[src/rtl/mips_defs.sv]
// Shared MIPS32 decode constants for the ID/EX issue path.
// Holds ALU selector codes, opcode/funct encodings and default datapath widths.
// No ports; imported by id_ex_stage and operand_forward.
package mips_defs;

    localparam int DEF_BUS_SIZE = 32;
    localparam int DEF_REG_ADDR = 5;

    // ALU selector encodings
    localparam logic [2:0] ALU_SUM  = 3'b000;
    localparam logic [2:0] ALU_SUB  = 3'b001;
    localparam logic [2:0] ALU_AND  = 3'b010;
    localparam logic [2:0] ALU_OR   = 3'b011;
    localparam logic [2:0] ALU_XOR  = 3'b100;
    localparam logic [2:0] ALU_NONE = 3'b101;

    // Opcodes
    localparam logic [5:0] OP_RTYPE = 6'b000000;
    localparam logic [5:0] OP_ADDI  = 6'b001000;
    localparam logic [5:0] OP_ADDIU = 6'b001001;
    localparam logic [5:0] OP_ANDI  = 6'b001100;
    localparam logic [5:0] OP_ORI   = 6'b001101;
    localparam logic [5:0] OP_XORI  = 6'b001110;

    // R-type funct codes
    localparam logic [5:0] F_ADD  = 6'b100000;
    localparam logic [5:0] F_ADDU = 6'b100001;
    localparam logic [5:0] F_SUB  = 6'b100010;
    localparam logic [5:0] F_SUBU = 6'b100011;
    localparam logic [5:0] F_AND  = 6'b100100;
    localparam logic [5:0] F_OR   = 6'b100101;
    localparam logic [5:0] F_XOR  = 6'b100110;

endpackage

[src/rtl/operand_forward.sv]
// Purpose: per-source bypass mux picking EX/MEM, MEM/WB or register-file data.
// Latency: combinational. Backpressure: none (pure function of inputs).
// Ports: i_src source index, i_rf_data, EX/MEM and MEM/WB write info/data; o_data result.
module operand_forward
    import mips_defs::*;
#(
    parameter int BUS_SIZE = DEF_BUS_SIZE,
    parameter int REG_ADDR = DEF_REG_ADDR
) (
    input  logic [REG_ADDR-1:0] i_src,
    input  logic [BUS_SIZE-1:0] i_rf_data,
    input  logic                i_exmem_wr,
    input  logic [REG_ADDR-1:0] i_exmem_rd,
    input  logic [BUS_SIZE-1:0] i_exmem_data,
    input  logic                i_memwb_wr,
    input  logic [REG_ADDR-1:0] i_memwb_rd,
    input  logic [BUS_SIZE-1:0] i_memwb_data,
    output logic [BUS_SIZE-1:0] o_data
);

    logic w_hit_exmem;
    logic w_hit_memwb;

    // $0 is never a bypass target: a producer "writing" $0 writes nothing.
    assign w_hit_exmem = i_exmem_wr && (i_exmem_rd != '0) && (i_exmem_rd == i_src);
    assign w_hit_memwb = i_memwb_wr && (i_memwb_rd != '0) && (i_memwb_rd == i_src);

    // The younger producer (EX/MEM) wins when both stages target the same register.
    assign o_data = w_hit_exmem ? i_exmem_data :
                    w_hit_memwb ? i_memwb_data : i_rf_data;

endmodule

[src/rtl/id_ex_stage.sv]
// Purpose: decode MIPS32 ALU instructions, resolve forwarded operands, register into ID/EX latch.
// Latency: 1 cycle instr -> outputs, all outputs registered.
// Backpressure: stall holds the latch; flush or in_valid=0 loads a bubble.
// Ports: clk/reset (sync, active-high); instr + rs/rt data + EX/MEM, MEM/WB bypass inputs;
//        alu_a/alu_b/alu_sel/rd_out/reg_write/out_valid/illegal outputs.
module id_ex_stage
    import mips_defs::*;
#(
    parameter int BUS_SIZE = DEF_BUS_SIZE,
    parameter int REG_ADDR = DEF_REG_ADDR
) (
    input  logic                clk,
    input  logic                reset,
    input  logic                in_valid,
    input  logic                stall,
    input  logic                flush,
    input  logic [31:0]         instr,
    input  logic [BUS_SIZE-1:0] rs_data,
    input  logic [BUS_SIZE-1:0] rt_data,
    input  logic                exmem_wr,
    input  logic [REG_ADDR-1:0] exmem_rd,
    input  logic [BUS_SIZE-1:0] exmem_data,
    input  logic                memwb_wr,
    input  logic [REG_ADDR-1:0] memwb_rd,
    input  logic [BUS_SIZE-1:0] memwb_data,
    output logic [BUS_SIZE-1:0] alu_a,
    output logic [BUS_SIZE-1:0] alu_b,
    output logic [2:0]          alu_sel,
    output logic [REG_ADDR-1:0] rd_out,
    output logic                reg_write,
    output logic                out_valid,
    output logic                illegal
);

    logic [5:0]          w_op;
    logic [5:0]          w_funct;
    logic [2:0]          w_sel;
    logic [REG_ADDR-1:0] w_dest;
    logic                w_decoded;
    logic                w_use_imm;
    logic                w_sext;
    logic                w_illegal;
    logic [BUS_SIZE-1:0] w_imm;
    logic [BUS_SIZE-1:0] w_fwd_rs;
    logic [BUS_SIZE-1:0] w_fwd_rt;

    logic [BUS_SIZE-1:0] r_alu_a;
    logic [BUS_SIZE-1:0] r_alu_b;
    logic [2:0]          r_alu_sel;
    logic [REG_ADDR-1:0] r_rd;
    logic                r_reg_write;
    logic                r_valid;
    logic                r_illegal;

    assign w_op    = instr[31:26];
    assign w_funct = instr[5:0];

    operand_forward #(.BUS_SIZE(BUS_SIZE), .REG_ADDR(REG_ADDR)) u_fwd_rs (
        .i_src        (REG_ADDR'(instr[25:21])),
        .i_rf_data    (rs_data),
        .i_exmem_wr   (exmem_wr),
        .i_exmem_rd   (exmem_rd),
        .i_exmem_data (exmem_data),
        .i_memwb_wr   (memwb_wr),
        .i_memwb_rd   (memwb_rd),
        .i_memwb_data (memwb_data),
        .o_data       (w_fwd_rs)
    );

    operand_forward #(.BUS_SIZE(BUS_SIZE), .REG_ADDR(REG_ADDR)) u_fwd_rt (
        .i_src        (REG_ADDR'(instr[20:16])),
        .i_rf_data    (rt_data),
        .i_exmem_wr   (exmem_wr),
        .i_exmem_rd   (exmem_rd),
        .i_exmem_data (exmem_data),
        .i_memwb_wr   (memwb_wr),
        .i_memwb_rd   (memwb_rd),
        .i_memwb_data (memwb_data),
        .o_data       (w_fwd_rt)
    );

    always_comb begin
        w_sel     = ALU_NONE;
        w_dest    = REG_ADDR'(instr[20:16]);
        w_decoded = 1'b0;
        w_use_imm = 1'b0;
        w_sext    = 1'b0;
        case (w_op)
            OP_RTYPE: begin
                w_dest = REG_ADDR'(instr[15:11]);
                w_decoded = 1'b1;
                case (w_funct)
                    F_ADD, F_ADDU: w_sel = ALU_SUM;
                    F_SUB, F_SUBU: w_sel = ALU_SUB;
                    F_AND:         w_sel = ALU_AND;
                    F_OR:          w_sel = ALU_OR;
                    F_XOR:         w_sel = ALU_XOR;
                    default:       w_decoded = 1'b0;
                endcase
            end
            OP_ADDI, OP_ADDIU: begin
                w_sel = ALU_SUM; w_decoded = 1'b1; w_use_imm = 1'b1; w_sext = 1'b1;
            end
            OP_ANDI: begin
                w_sel = ALU_AND; w_decoded = 1'b1; w_use_imm = 1'b1;
            end
            OP_ORI: begin
                w_sel = ALU_OR;  w_decoded = 1'b1; w_use_imm = 1'b1;
            end
            OP_XORI: begin
                w_sel = ALU_XOR; w_decoded = 1'b1; w_use_imm = 1'b1;
            end
            default: ;
        endcase
    end

    // The all-zero word (sll $0,$0,0) is the canonical NOP: valid but not flagged.
    assign w_illegal = !w_decoded && (instr != 32'd0);

    assign w_imm = w_sext ? {{(BUS_SIZE-16){instr[15]}}, instr[15:0]}
                          : {{(BUS_SIZE-16){1'b0}}, instr[15:0]};

    always_ff @(posedge clk) begin
        if (reset || flush || (!stall && !in_valid)) begin
            r_alu_a     <= '0;
            r_alu_b     <= '0;
            r_alu_sel   <= ALU_NONE;
            r_rd        <= '0;
            r_reg_write <= 1'b0;
            r_valid     <= 1'b0;
            r_illegal   <= 1'b0;
        end else if (!stall) begin
            r_alu_a     <= w_fwd_rs;
            r_alu_b     <= w_use_imm ? w_imm : w_fwd_rt;
            r_alu_sel   <= w_sel;
            r_rd        <= w_decoded ? w_dest : '0;
            r_reg_write <= w_decoded && (w_dest != '0);
            r_valid     <= 1'b1;
            r_illegal   <= w_illegal;
        end
    end

    assign alu_a     = r_alu_a;
    assign alu_b     = r_alu_b;
    assign alu_sel   = r_alu_sel;
    assign rd_out    = r_rd;
    assign reg_write = r_reg_write;
    assign out_valid = r_valid;
    assign illegal   = r_illegal;

endmodule

[config.mk]
export PLATFORM = ihp-sg13g2
export DESIGN_NAME = id_ex_stage
export DESIGN_NICKNAME = d
export VERILOG_FILES = /design/src/rtl/mips_defs.sv /design/src/rtl/operand_forward.sv /design/src/rtl/id_ex_stage.sv
export SDC_FILE = /design/constraint.sdc
export NUM_CORES = 1
export LEC_CHECK = 0
export ABC_CLOCK_PERIOD_IN_PS = 2880
export BUFFER_PORTS_ARGS = -buffer_cell sg13g2_buf_2
export CAP_MARGIN = 25
export CORE_ASPECT_RATIO = 1.25
export CORE_UTILIZATION = 55
export DETAILED_ROUTE_END_ITERATION = 10
export PLACE_DENSITY = 0.84
export SETUP_SLACK_MARGIN = 0.5
export SYNTH_ARGS = -nofsm -noshare
export SYNTH_HDL_FRONTEND = slang
export SYNTH_HIERARCHICAL = 1
export SYNTH_SLANG_ARGS = --single-unit
export TNS_END_PERCENT = 50
[constraint.sdc]
create_clock -name clk -period 2.88 [get_ports clk]
set_input_delay 0.432 -clock clk [delete_from_list [all_inputs] [get_ports clk]]
set_output_delay 0.432 -clock clk [all_outputs]
set_load 0.005 [all_outputs]
# Word-level counts from Yosys, hierarchy flattened
# Index checks and enable logic that the tools add are counted.
# totals
output_inout_bits	75
rom_bits	0
reg_bits	75
latch_bits	0
inputBits	177
mem_bits_rw	0
mem_count	0
# op_classes
n_shift	0
add_sub_neg	0
n_mux	14
bitwise	0
div_mod_pow	0
eq_ne	16
order_cmp	0
reduce_logical	24
n_mul	0
# ops
cell	n
32-bit two-way mux	6
6-bit == test (second input constant)	7
32-bit nonzero test	1
6-bit by 4-bit == test with 1-bit output (second input constant)	5
3-bit one-hot mux with 5 select lines	2
5-bit == test	4
5-bit nonzero test	3
5-bit two-way mux	2
1-bit logical AND	9
7-bit OR reduction	1
6-bit logical NOT	1
2-bit OR reduction	3
5-bit OR reduction	1
1-bit logical NOT	3
1-bit two-way mux	3
1-bit logical OR	2
1-bit one-hot mux with 2 select lines	1

# Depth between registers and ports, before layout
# Gate-level depths: netlist (run 1).
# depth
depth_word	6
ltp_mapped	11

# Hierarchy
# Netlist (run 1), hierarchy kept.
# modules_own_cells
mod	cells_each	seq_area_each_um2	n_inst	area_per_inst_um2
id_ex_stage	428	3674.2	1	6889.2
operand_forward	91	0.0	2	1651.1

# Least setup slack after synthesis (run 1)
# No wires, ideal clock.
# synth_path
kind	input port to flip-flop
start	input instr[19]
end	register r_alu_b[10] (netlist: alu_b[10])
arrival_ns	1.444
path_buffers	2
t_required_ns	2.763
path_stages	10
setup_ns	0.117
setup_slack_ns	1.318
cell_sequence	xor2_1 -> nor3_2 -> and4_1 -> buf_8 -> buf_16 -> mux2_1 -> mux2_1 -> o21ai_1 -> nand3b_1 -> and3_1
# synth_between
elab_chain_len	5
word_cells_on_any_way	7
classes_between	eq/ne (2); mux (3); reduce/logical (2)
# synth_rtl
element	line_no	source
start: declaration	id_ex_stage.sv:17	input logic [31:0] instr,
5-bit == test	operand_forward.sv:26	assign w_hit_memwb = i_memwb_wr && (i_memwb_rd != '0) && (i_memwb_rd == i_src);
1-bit logical AND	operand_forward.sv:26	
32-bit two-way mux	operand_forward.sv:30	w_hit_memwb ? i_memwb_data : i_rf_data;
32-bit two-way mux (*)	operand_forward.sv:29	assign o_data = w_hit_exmem ? i_exmem_data :
net w_fwd_rt[10]	id_ex_stage.sv:45	logic [BUS_SIZE-1:0] w_fwd_rt;
32-bit two-way mux (*)	id_ex_stage.sv:134	r_alu_b <= w_use_imm ? w_imm : w_fwd_rt;
end signal: assignment	id_ex_stage.sv:134	
end: declaration	id_ex_stage.sv:48	logic [BUS_SIZE-1:0] r_alu_b;
# Mark *: on every way through the listed nets, which the timed path passes. The rest lies on a longest branch.
# A chain may end at the register's enable or synchronous reset.

# Worst setup path in the final report (run 1)
# layout_path
start	input instr[22]
end	register r_alu_a[30] (netlist: alu_a[30])
# layout_between
elab_chain_len	4
word_cells_on_any_way	6
classes_between	eq/ne (2); mux (2); reduce/logical (2)
# layout_rtl
element	line_no	source
5-bit == test	operand_forward.sv:26	
1-bit logical AND	operand_forward.sv:26	
32-bit two-way mux	operand_forward.sv:30	
32-bit two-way mux (*)	operand_forward.sv:29	
net w_fwd_rs[30]	id_ex_stage.sv:44	logic [BUS_SIZE-1:0] w_fwd_rs;
end signal: assignment	id_ex_stage.sv:133	r_alu_a <= w_fwd_rs;
end: declaration	id_ex_stage.sv:47	logic [BUS_SIZE-1:0] r_alu_a;
# Marks and branches as above.

==> impl_metrics.toml, run 1 <==
[pwr]
powerDensity_nw_per_um2 = 224
leakage_nw = 366
peakVddDrop_v = 0.00833

[yosys]
ys.flop_type = "dfrbpq_1"
yosysMostFrequentCell = "mux2_1"
syn_area_per_cell_um2 = 16.7
synth_top_area_share_pct = 36.1
synth.largest_area_cell = "dfrbpq_1"
syn_inst = 610
synthesis.area_um2 = 10200
yosysUniqueCellTypes = 35
netlist_top_cells_count = "126 x mux2_1, 75 x dfrbpq_1, 51 x a21oi_1"
yosys_warnings = 5
synth_area_leaders = "dfrbpq_1 36%, mux2_1 22%, a21oi_1 4.5%"
ys_ff_latch = 75
yosysSeqAreaShare_pct = 36.1

[floorplan]
rows = 39
fp.dieArea_um2 = 29300
core_area_um2 = 17900
die_w_um = 157
die_h_um = 187
initial_core_util_pct = 56.9
pin_count = 252
num_tap_cells = 0

[cts]
clockRootBuffer = "buf_8"
clkSinkCount = 75
cts_tree = "done"
cts_buffers = 17
cts_resized = 0
htreeDepth = 4
cts_hold_buf = 0
clock_latency_ps = 290
cts_setup_buffers = 0
cts.reportedPaths.clkPinSlew_ps = 30
clockBufferDepth = 2

[setup_path]
max_stage_delay_ps = 310
required_ps = 3060
cp-start-kind = "primary input"
cpMaxStageDelayCell = "and4_1"
path_cells = "buf_2, xor2_1, nor3_2, and4_1, buf_1, buf_1, mux2_1, mux2_1, nor2b_1, a21oi_1, nor2_1"
r2r_start = "illegal"
cp_top_family = "buffers and inverters"
regToRegEndpoint = "illegal"
cp_max_fo = 7
crit_type = "primary input to flop"
critical_path_arrival_ps = 2120
worst_setup_path_end_kind = "flop"
r2r_slack_ps = 2330
reg2regPathDepth = 4
worst-path-buf-inv = 3

[worst_hold_path]
worstHoldPathCells = 2
hold_class = "flop to flop"
hp-start = "alu_b[30]"
min_to = "alu_b[30]"

[sta]
fin_setup_tns_ps = 0
max_freq_mhz = 515
finalCriticalPeriod_ps = 1940
setup_viol = 0
final_hold_viol_count = 0
worst_pin_slew_ps = 290
finalCritPeriodShare_pct = 67.4
slew_headroom_pct = 88.4
drv_fanout = 1
drv_slew = 0
skew_ps = 0
setup_slack_ps = 938
rsz0062_at_grt = "false"
fin_worst_hold_slack_ps = 303

[place]
place_ws_ps = 703
dp_hpwl_um = 24200
finalWeightedCongestion = 0.614
io_buffers = 251

[grt]
grtUsagemetal2_pct = 32.2
grt_pass1_vias = 5812
grt_usage_pct = 13.0
globalRoutemetal4Util_pct = 1.03
grt_pass1_wl_um = 41700
grt.busiest_layer = "Metal2"
grt_max_degree = 17
grt_antenna_before_repair = 0
grt_overflow = 0
use_metal3_pct = 20.1

[routing]
drt.antenna.violating_nets = 0
vias_per_cell = 5.82
routed-via-count = 5673
drt-initial-drc-count = 448
routedWlPerCell_um = 29.5
first_pass_iters = 5
drc = 0
drt-total-wl_um = 28800

[status]
status = "complete, but fails checks"
violations = "fanout limit"

[finish]
synthToLayoutAreaGrowth_pct = 32.9
drive_above_1_share_pct = 29.6
nets = 1148
antenna_cells = 0

[run]
maxCapViolations = 0
[flip-flops by register name, indices dropped and copies added, names as in the netlist]
register	count
alu_a	32
alu_sel	3
out_valid	1
reg_write	1
alu_b	32
rd_out	5
illegal	1
[worst max-delay path by stage]
stage | startpoint | end | slack [ps] | depth (start not counted)
detailed placement | instr[22] | alu_a[29] | 700 | 11
floorplan | instr[19] | alu_b[10] | 1320 | 10
finish | instr[22] | alu_a[30] | 940 | 11
CTS | instr[22] | alu_a[30] | 980 | 11
global route | instr[22] | alu_a[30] | 890 | 11
global placement | instr[19] | alu_b[24] | 800 | 10
[routing by layer]
metal | up-vias | wire (um)
Metal1 | 2861 | -
Metal3 | 214 | 12700
Metal5 | - | 23
Metal2 | 2592 | 14400
Metal4 | 6 | 1620
[worst register-to-register path, stage delays in order (launching register included)]
cell      delay, ps
dfrbpq_1        190
inv_1            40
a21oi_1          80
o21ai_1          60
a21oi_1          70
[cells in the final DEF (no fill, tap or decap), types with 31 or more instances in the layout]
cell	Yosys	final
mux2_1	126	126
nor2b_1	45	45
buf_2	2	251
nor2_1	37	37
nand2_1	31	31
buf_1	29	62
inv_1	29	34
tiehi	1	75
a21oi_1	51	51
dfrbpq_1	75	75
[cell families (layout without fill, tap and decap cells)]
| logic type | after synthesis | in the layout | share of synthesized area [%] |
|---|---|---|---|
| AOI/OAI and AO/OA | 89 | 89 | 8.99 |
| xor gates and xnor gates | 16 | 16 | 2.28 |
| other | 1 | 75 | 0.0712 |
| DFF | 75 | 75 | 36.1 |
| and+or+nand+nor | 225 | 225 | 21.1 |
| muxes | 130 | 130 | 23.2 |
| buffers and inverters | 74 | 364 | 8.31 |
[stage by stage]
step / total power (W) / area [um^2] / std cells / util [%]
floorplan: 0.00167 / 10700 / 684 / -
global placement: 0.00182 / 12800 / 952 / 71.3
detailed placement: 0.00184 / 12800 / 952 / 71.3
CTS: 0.00305 / 13500 / 974 / 75.6
global route: 0.00313 / 13500 / 974 / 75.6
finish: 0.00303 / 13500 / 974 / 75.6
[area by class of cell]
type / count / area [um^2]
Clock buffer: 17 / 749
Clock inverter: 5 / 27.2
Fill cell: 802 / 4360
Inverter: 29 / 158
Multi-Input combinational cell: 460 / 5660
Sequential cell: 75 / 3670
Tie cell: 75 / 544
Timing Repair Buffer: 313 / 2730
[where the power goes]
part / switching (W) / total, W / internal, W
Combinational: 0.000185 / 0.000381 / 0.000196
Sequential: 0.0000101 / 0.00145 / 0.00144
Clock: 0.000363 / 0.00120 / 0.000836
Total: 0.000557 / 0.00303 / 0.00248
Note: power is estimated with default switching activity, not from simulation.
==> inputs of run 2 (changes only) <==
--- a/config.mk
+++ b/config.mk
@@ -5,13 +5,14 @@
 export SDC_FILE = /design/constraint.sdc
 export NUM_CORES = 1
 export LEC_CHECK = 0
-export ABC_CLOCK_PERIOD_IN_PS = 2880
+export ABC_AREA = 1
+export ABC_CLOCK_PERIOD_IN_PS = 1900
 export BUFFER_PORTS_ARGS = -buffer_cell sg13g2_buf_2
 export CAP_MARGIN = 25
 export CORE_ASPECT_RATIO = 1.25
-export CORE_UTILIZATION = 55
+export CORE_UTILIZATION = 52
 export DETAILED_ROUTE_END_ITERATION = 10
-export PLACE_DENSITY = 0.84
+export PLACE_DENSITY = 0.78
 export SETUP_SLACK_MARGIN = 0.5
 export SYNTH_ARGS = -nofsm -noshare
 export SYNTH_HDL_FRONTEND = slang
==> constraint.sdc (replaced) <==
create_clock -name clk -period 1.9 [get_ports clk]
set_input_delay 0.285 -clock clk [delete_from_list [all_inputs] [get_ports clk]]
set_output_delay 0.285 -clock clk [all_outputs]
set_load 0.005 [all_outputs]
==> run 2 against run 1 <==
Net effect:
- the flow still finishes with violations (fanout limit)
- power is 56% higher
- setup slack worse by 360 ps
- critical path type unchanged
- via count is 36% higher
- synthesized cell count is 58% higher
- sequential power is 52% higher
==> impl_metrics.toml, run 2 <==
[status]
status = "complete, but fails checks"
violations = "fanout limit"

[grt]
grt_antenna_before_repair = 0
grt_overflow = 0
grt_pass1_wl_um = 50200
grt_usage_pct = 13.7
grt_pass1_vias = 7388
grt_max_degree = 17

[cts]
clock_latency_ps = 300
htreeDepth = 4
cts_buffers = 17
cts_tree = "done"
cts.reportedPaths.clkPinSlew_ps = 30
cts_hold_buf = 0
clockRootBuffer = "buf_8"
clkSinkCount = 75
clockBufferDepth = 2

[sta]
final_hold_viol_count = 0
fin_setup_tns_ps = 0
max_freq_mhz = 759
setup_slack_ps = 582
drv_fanout = 1
finalCritPeriodShare_pct = 69.4
drv_slew = 0
slew_headroom_pct = 83.4
rsz0062_at_grt = "true"
skew_ps = 0
setup_viol = 0
worst_pin_slew_ps = 417
finalCriticalPeriod_ps = 1320

[finish]
finish.utilization_pct = 72.1
drive_above_1_share_pct = 21.8
final_common_cell = "buf_2"
fin_area_um2 = 14800
post_layout_nonfiller_instances = 1346
synthToLayoutAreaGrowth_pct = 35.1
antenna_cells = 0
nets = 1520
final_cell_mix = "260 x buf_2, 218 x nand2_1, 141 x nand3_1, 113 x inv_1, 101 x buf_1"

[setup_path]
crit_top_cell = "nand2_1"
max_stage_delay_ps = 260
r2r_slack_ps = 1390
worst_setup_path_end_kind = "flop"
crit_type = "primary input to flop"
critical_path_arrival_ps = 1490
cpMaxStageDelayCell = "a21oi_1"
cp_max_fo = 8
reg2regPathDepth = 2
path_cells = "buf_2, inv_1, nand2_1, nand2_1, a21oi_1, buf_2, buf_1, nand3_1, nand2_1, nand2_1, a21oi_1"
required_ps = 2070
cp-start-kind = "primary input"
r2r_start = "alu_b[28]"
regToRegEndpoint = "alu_b[28]"

[worst_hold_path]
hp-start = "instr[7]"
worstHoldPathCells = 5
hold_class = "primary input to flop"
min_to = "alu_b[7]"

[floorplan]
fp.dieArea_um2 = 32600
rows = 42
initial_core_util_pct = 53.4
num_tap_cells = 0
die_w_um = 165
core_area_um2 = 20600
pin_count = 252
die_h_um = 198

[place]
io_buffers = 251
place_area_um2 = 14000
dp_hpwl_um = 28200
finalWeightedCongestion = 0.571
dp_cells = 1320
place_ws_ps = 217

[routing]
route.metal4.wl_um = 2280
drt-total-wl_um = 33900
drt-initial-drc-count = 539
metal2Wirelength_um = 17100
vias_per_cell = 5.71
wl_metal3_um = 14600
routed-via-count = 7690
drt.antenna.violating_nets = 0
routedWlPerCell_um = 25.2
drc = 0
first_pass_iters = 5

[pwr]
powerDensity_nw_per_um2 = 318
peakVddDrop_v = 0.00698
leakage_nw = 430

[yosys]
synth.largest_area_cell = "dfrbpq_1"
yosysSeqAreaShare_pct = 33.4
synth_top_area_share_pct = 33.4
syn_inst = 964
ys_ff_latch = 75
netlist_top_cells_count = "218 x nand2_1, 141 x nand3_1, 108 x inv_1"
yosysMostFrequentCell = "nand2_1"
yosys_warnings = 5
ys.flop_type = "dfrbpq_1"
yosysUniqueCellTypes = 25
synth_area_leaders = "dfrbpq_1 33%, nand2_1 14%, nand3_1 12%"
synthesis.area_um2 = 11000
syn_area_per_cell_um2 = 11.4

[run]
maxCapViolations = 0
-- run 2: cell count changes after synthesis, sizes merged, moves of 11 or more --
cell    delta
nand3b    -11
inv       +82
nand2b    +59
nor2b     -43
nor3      -21
a21oi     +26
mux2     -130
buf       +32
o21ai     +42
nand2    +187
a221oi    -17
and3      -12
nand3    +126
nand4     +66
-- run 2: area by class of cell --
type	instances	area (um^2)
multi-input combinational	700	6120
fill	1133	5730
sequential	75	3670
timing repair buffer	363	3120
clock buffer	17	749
inverter	111	610
tie	75	544
clock inverter	5	27.2
-- run 2: per-stage QoR --
stage,power (W),hold slack [ps]
floorplan,0.00256,282
global placement,0.00286,284
detailed placement,0.00287,289
CTS,0.00471,245
global route,0.00486,236
finish,0.00472,255
-- run 2: repair_timing --
action                     4_1_cts  5_1_grt
setup buffers                    0        4
hold endpoints to repair         0        0
resized for setup                0        4
setup endpoints to repair        0       26
-- run 2: cell families after synthesis --
group / Yosys count / share of synthesized area [%]
AO/OA/AOI/OAI: 139 / 11.6
XOR/XNOR: 10 / 1.32
flip-flops: 75 / 33.4
buffers and inverters: 188 / 10.9
AND/OR/NAND/NOR: 551 / 42.8
other: 1 / 0.0661
-- run 2: report_power, final --
part           total, W  internal [W]  switching, W
clock network   0.00185       0.00127      0.000583
registers       0.00221       0.00219     0.0000169
logic          0.000659      0.000269      0.000390
total           0.00472       0.00373      0.000990
-- run 2: critical path, delay by kind of cell --
family / cells / cell delay, ps
AOI/OAI and AO/OA: 2 / 330
buffers and inverters: 4 / 530
and+or+nand+nor: 5 / 350
-- run 2: metal layers --
layer | vias up | part of all wire (%) | GRT usage (%)
Metal5 | - | 0 | 0
Metal4 | 0 | 6.7 | 0.710
Metal3 | 350 | 43 | 21.1
Metal2 | 3428 | 50 | 34.3
Metal1 | 3912 | - | -
-- run 2: how the worst max path moves through the flow --
stage           startpoint  depth (start not counted)   endpoint
2_1_floorplan  memwb_rd[3]                         13  alu_b[10]
3_3_place_gp     instr[20]                         11  alu_b[24]
3_5_place_dp     instr[20]                         11  alu_b[25]
4_1_cts          instr[20]                         11  alu_b[25]
5_1_grt        memwb_rd[2]                         14  alu_a[20]
6_report         instr[21]                         11   alu_a[7]
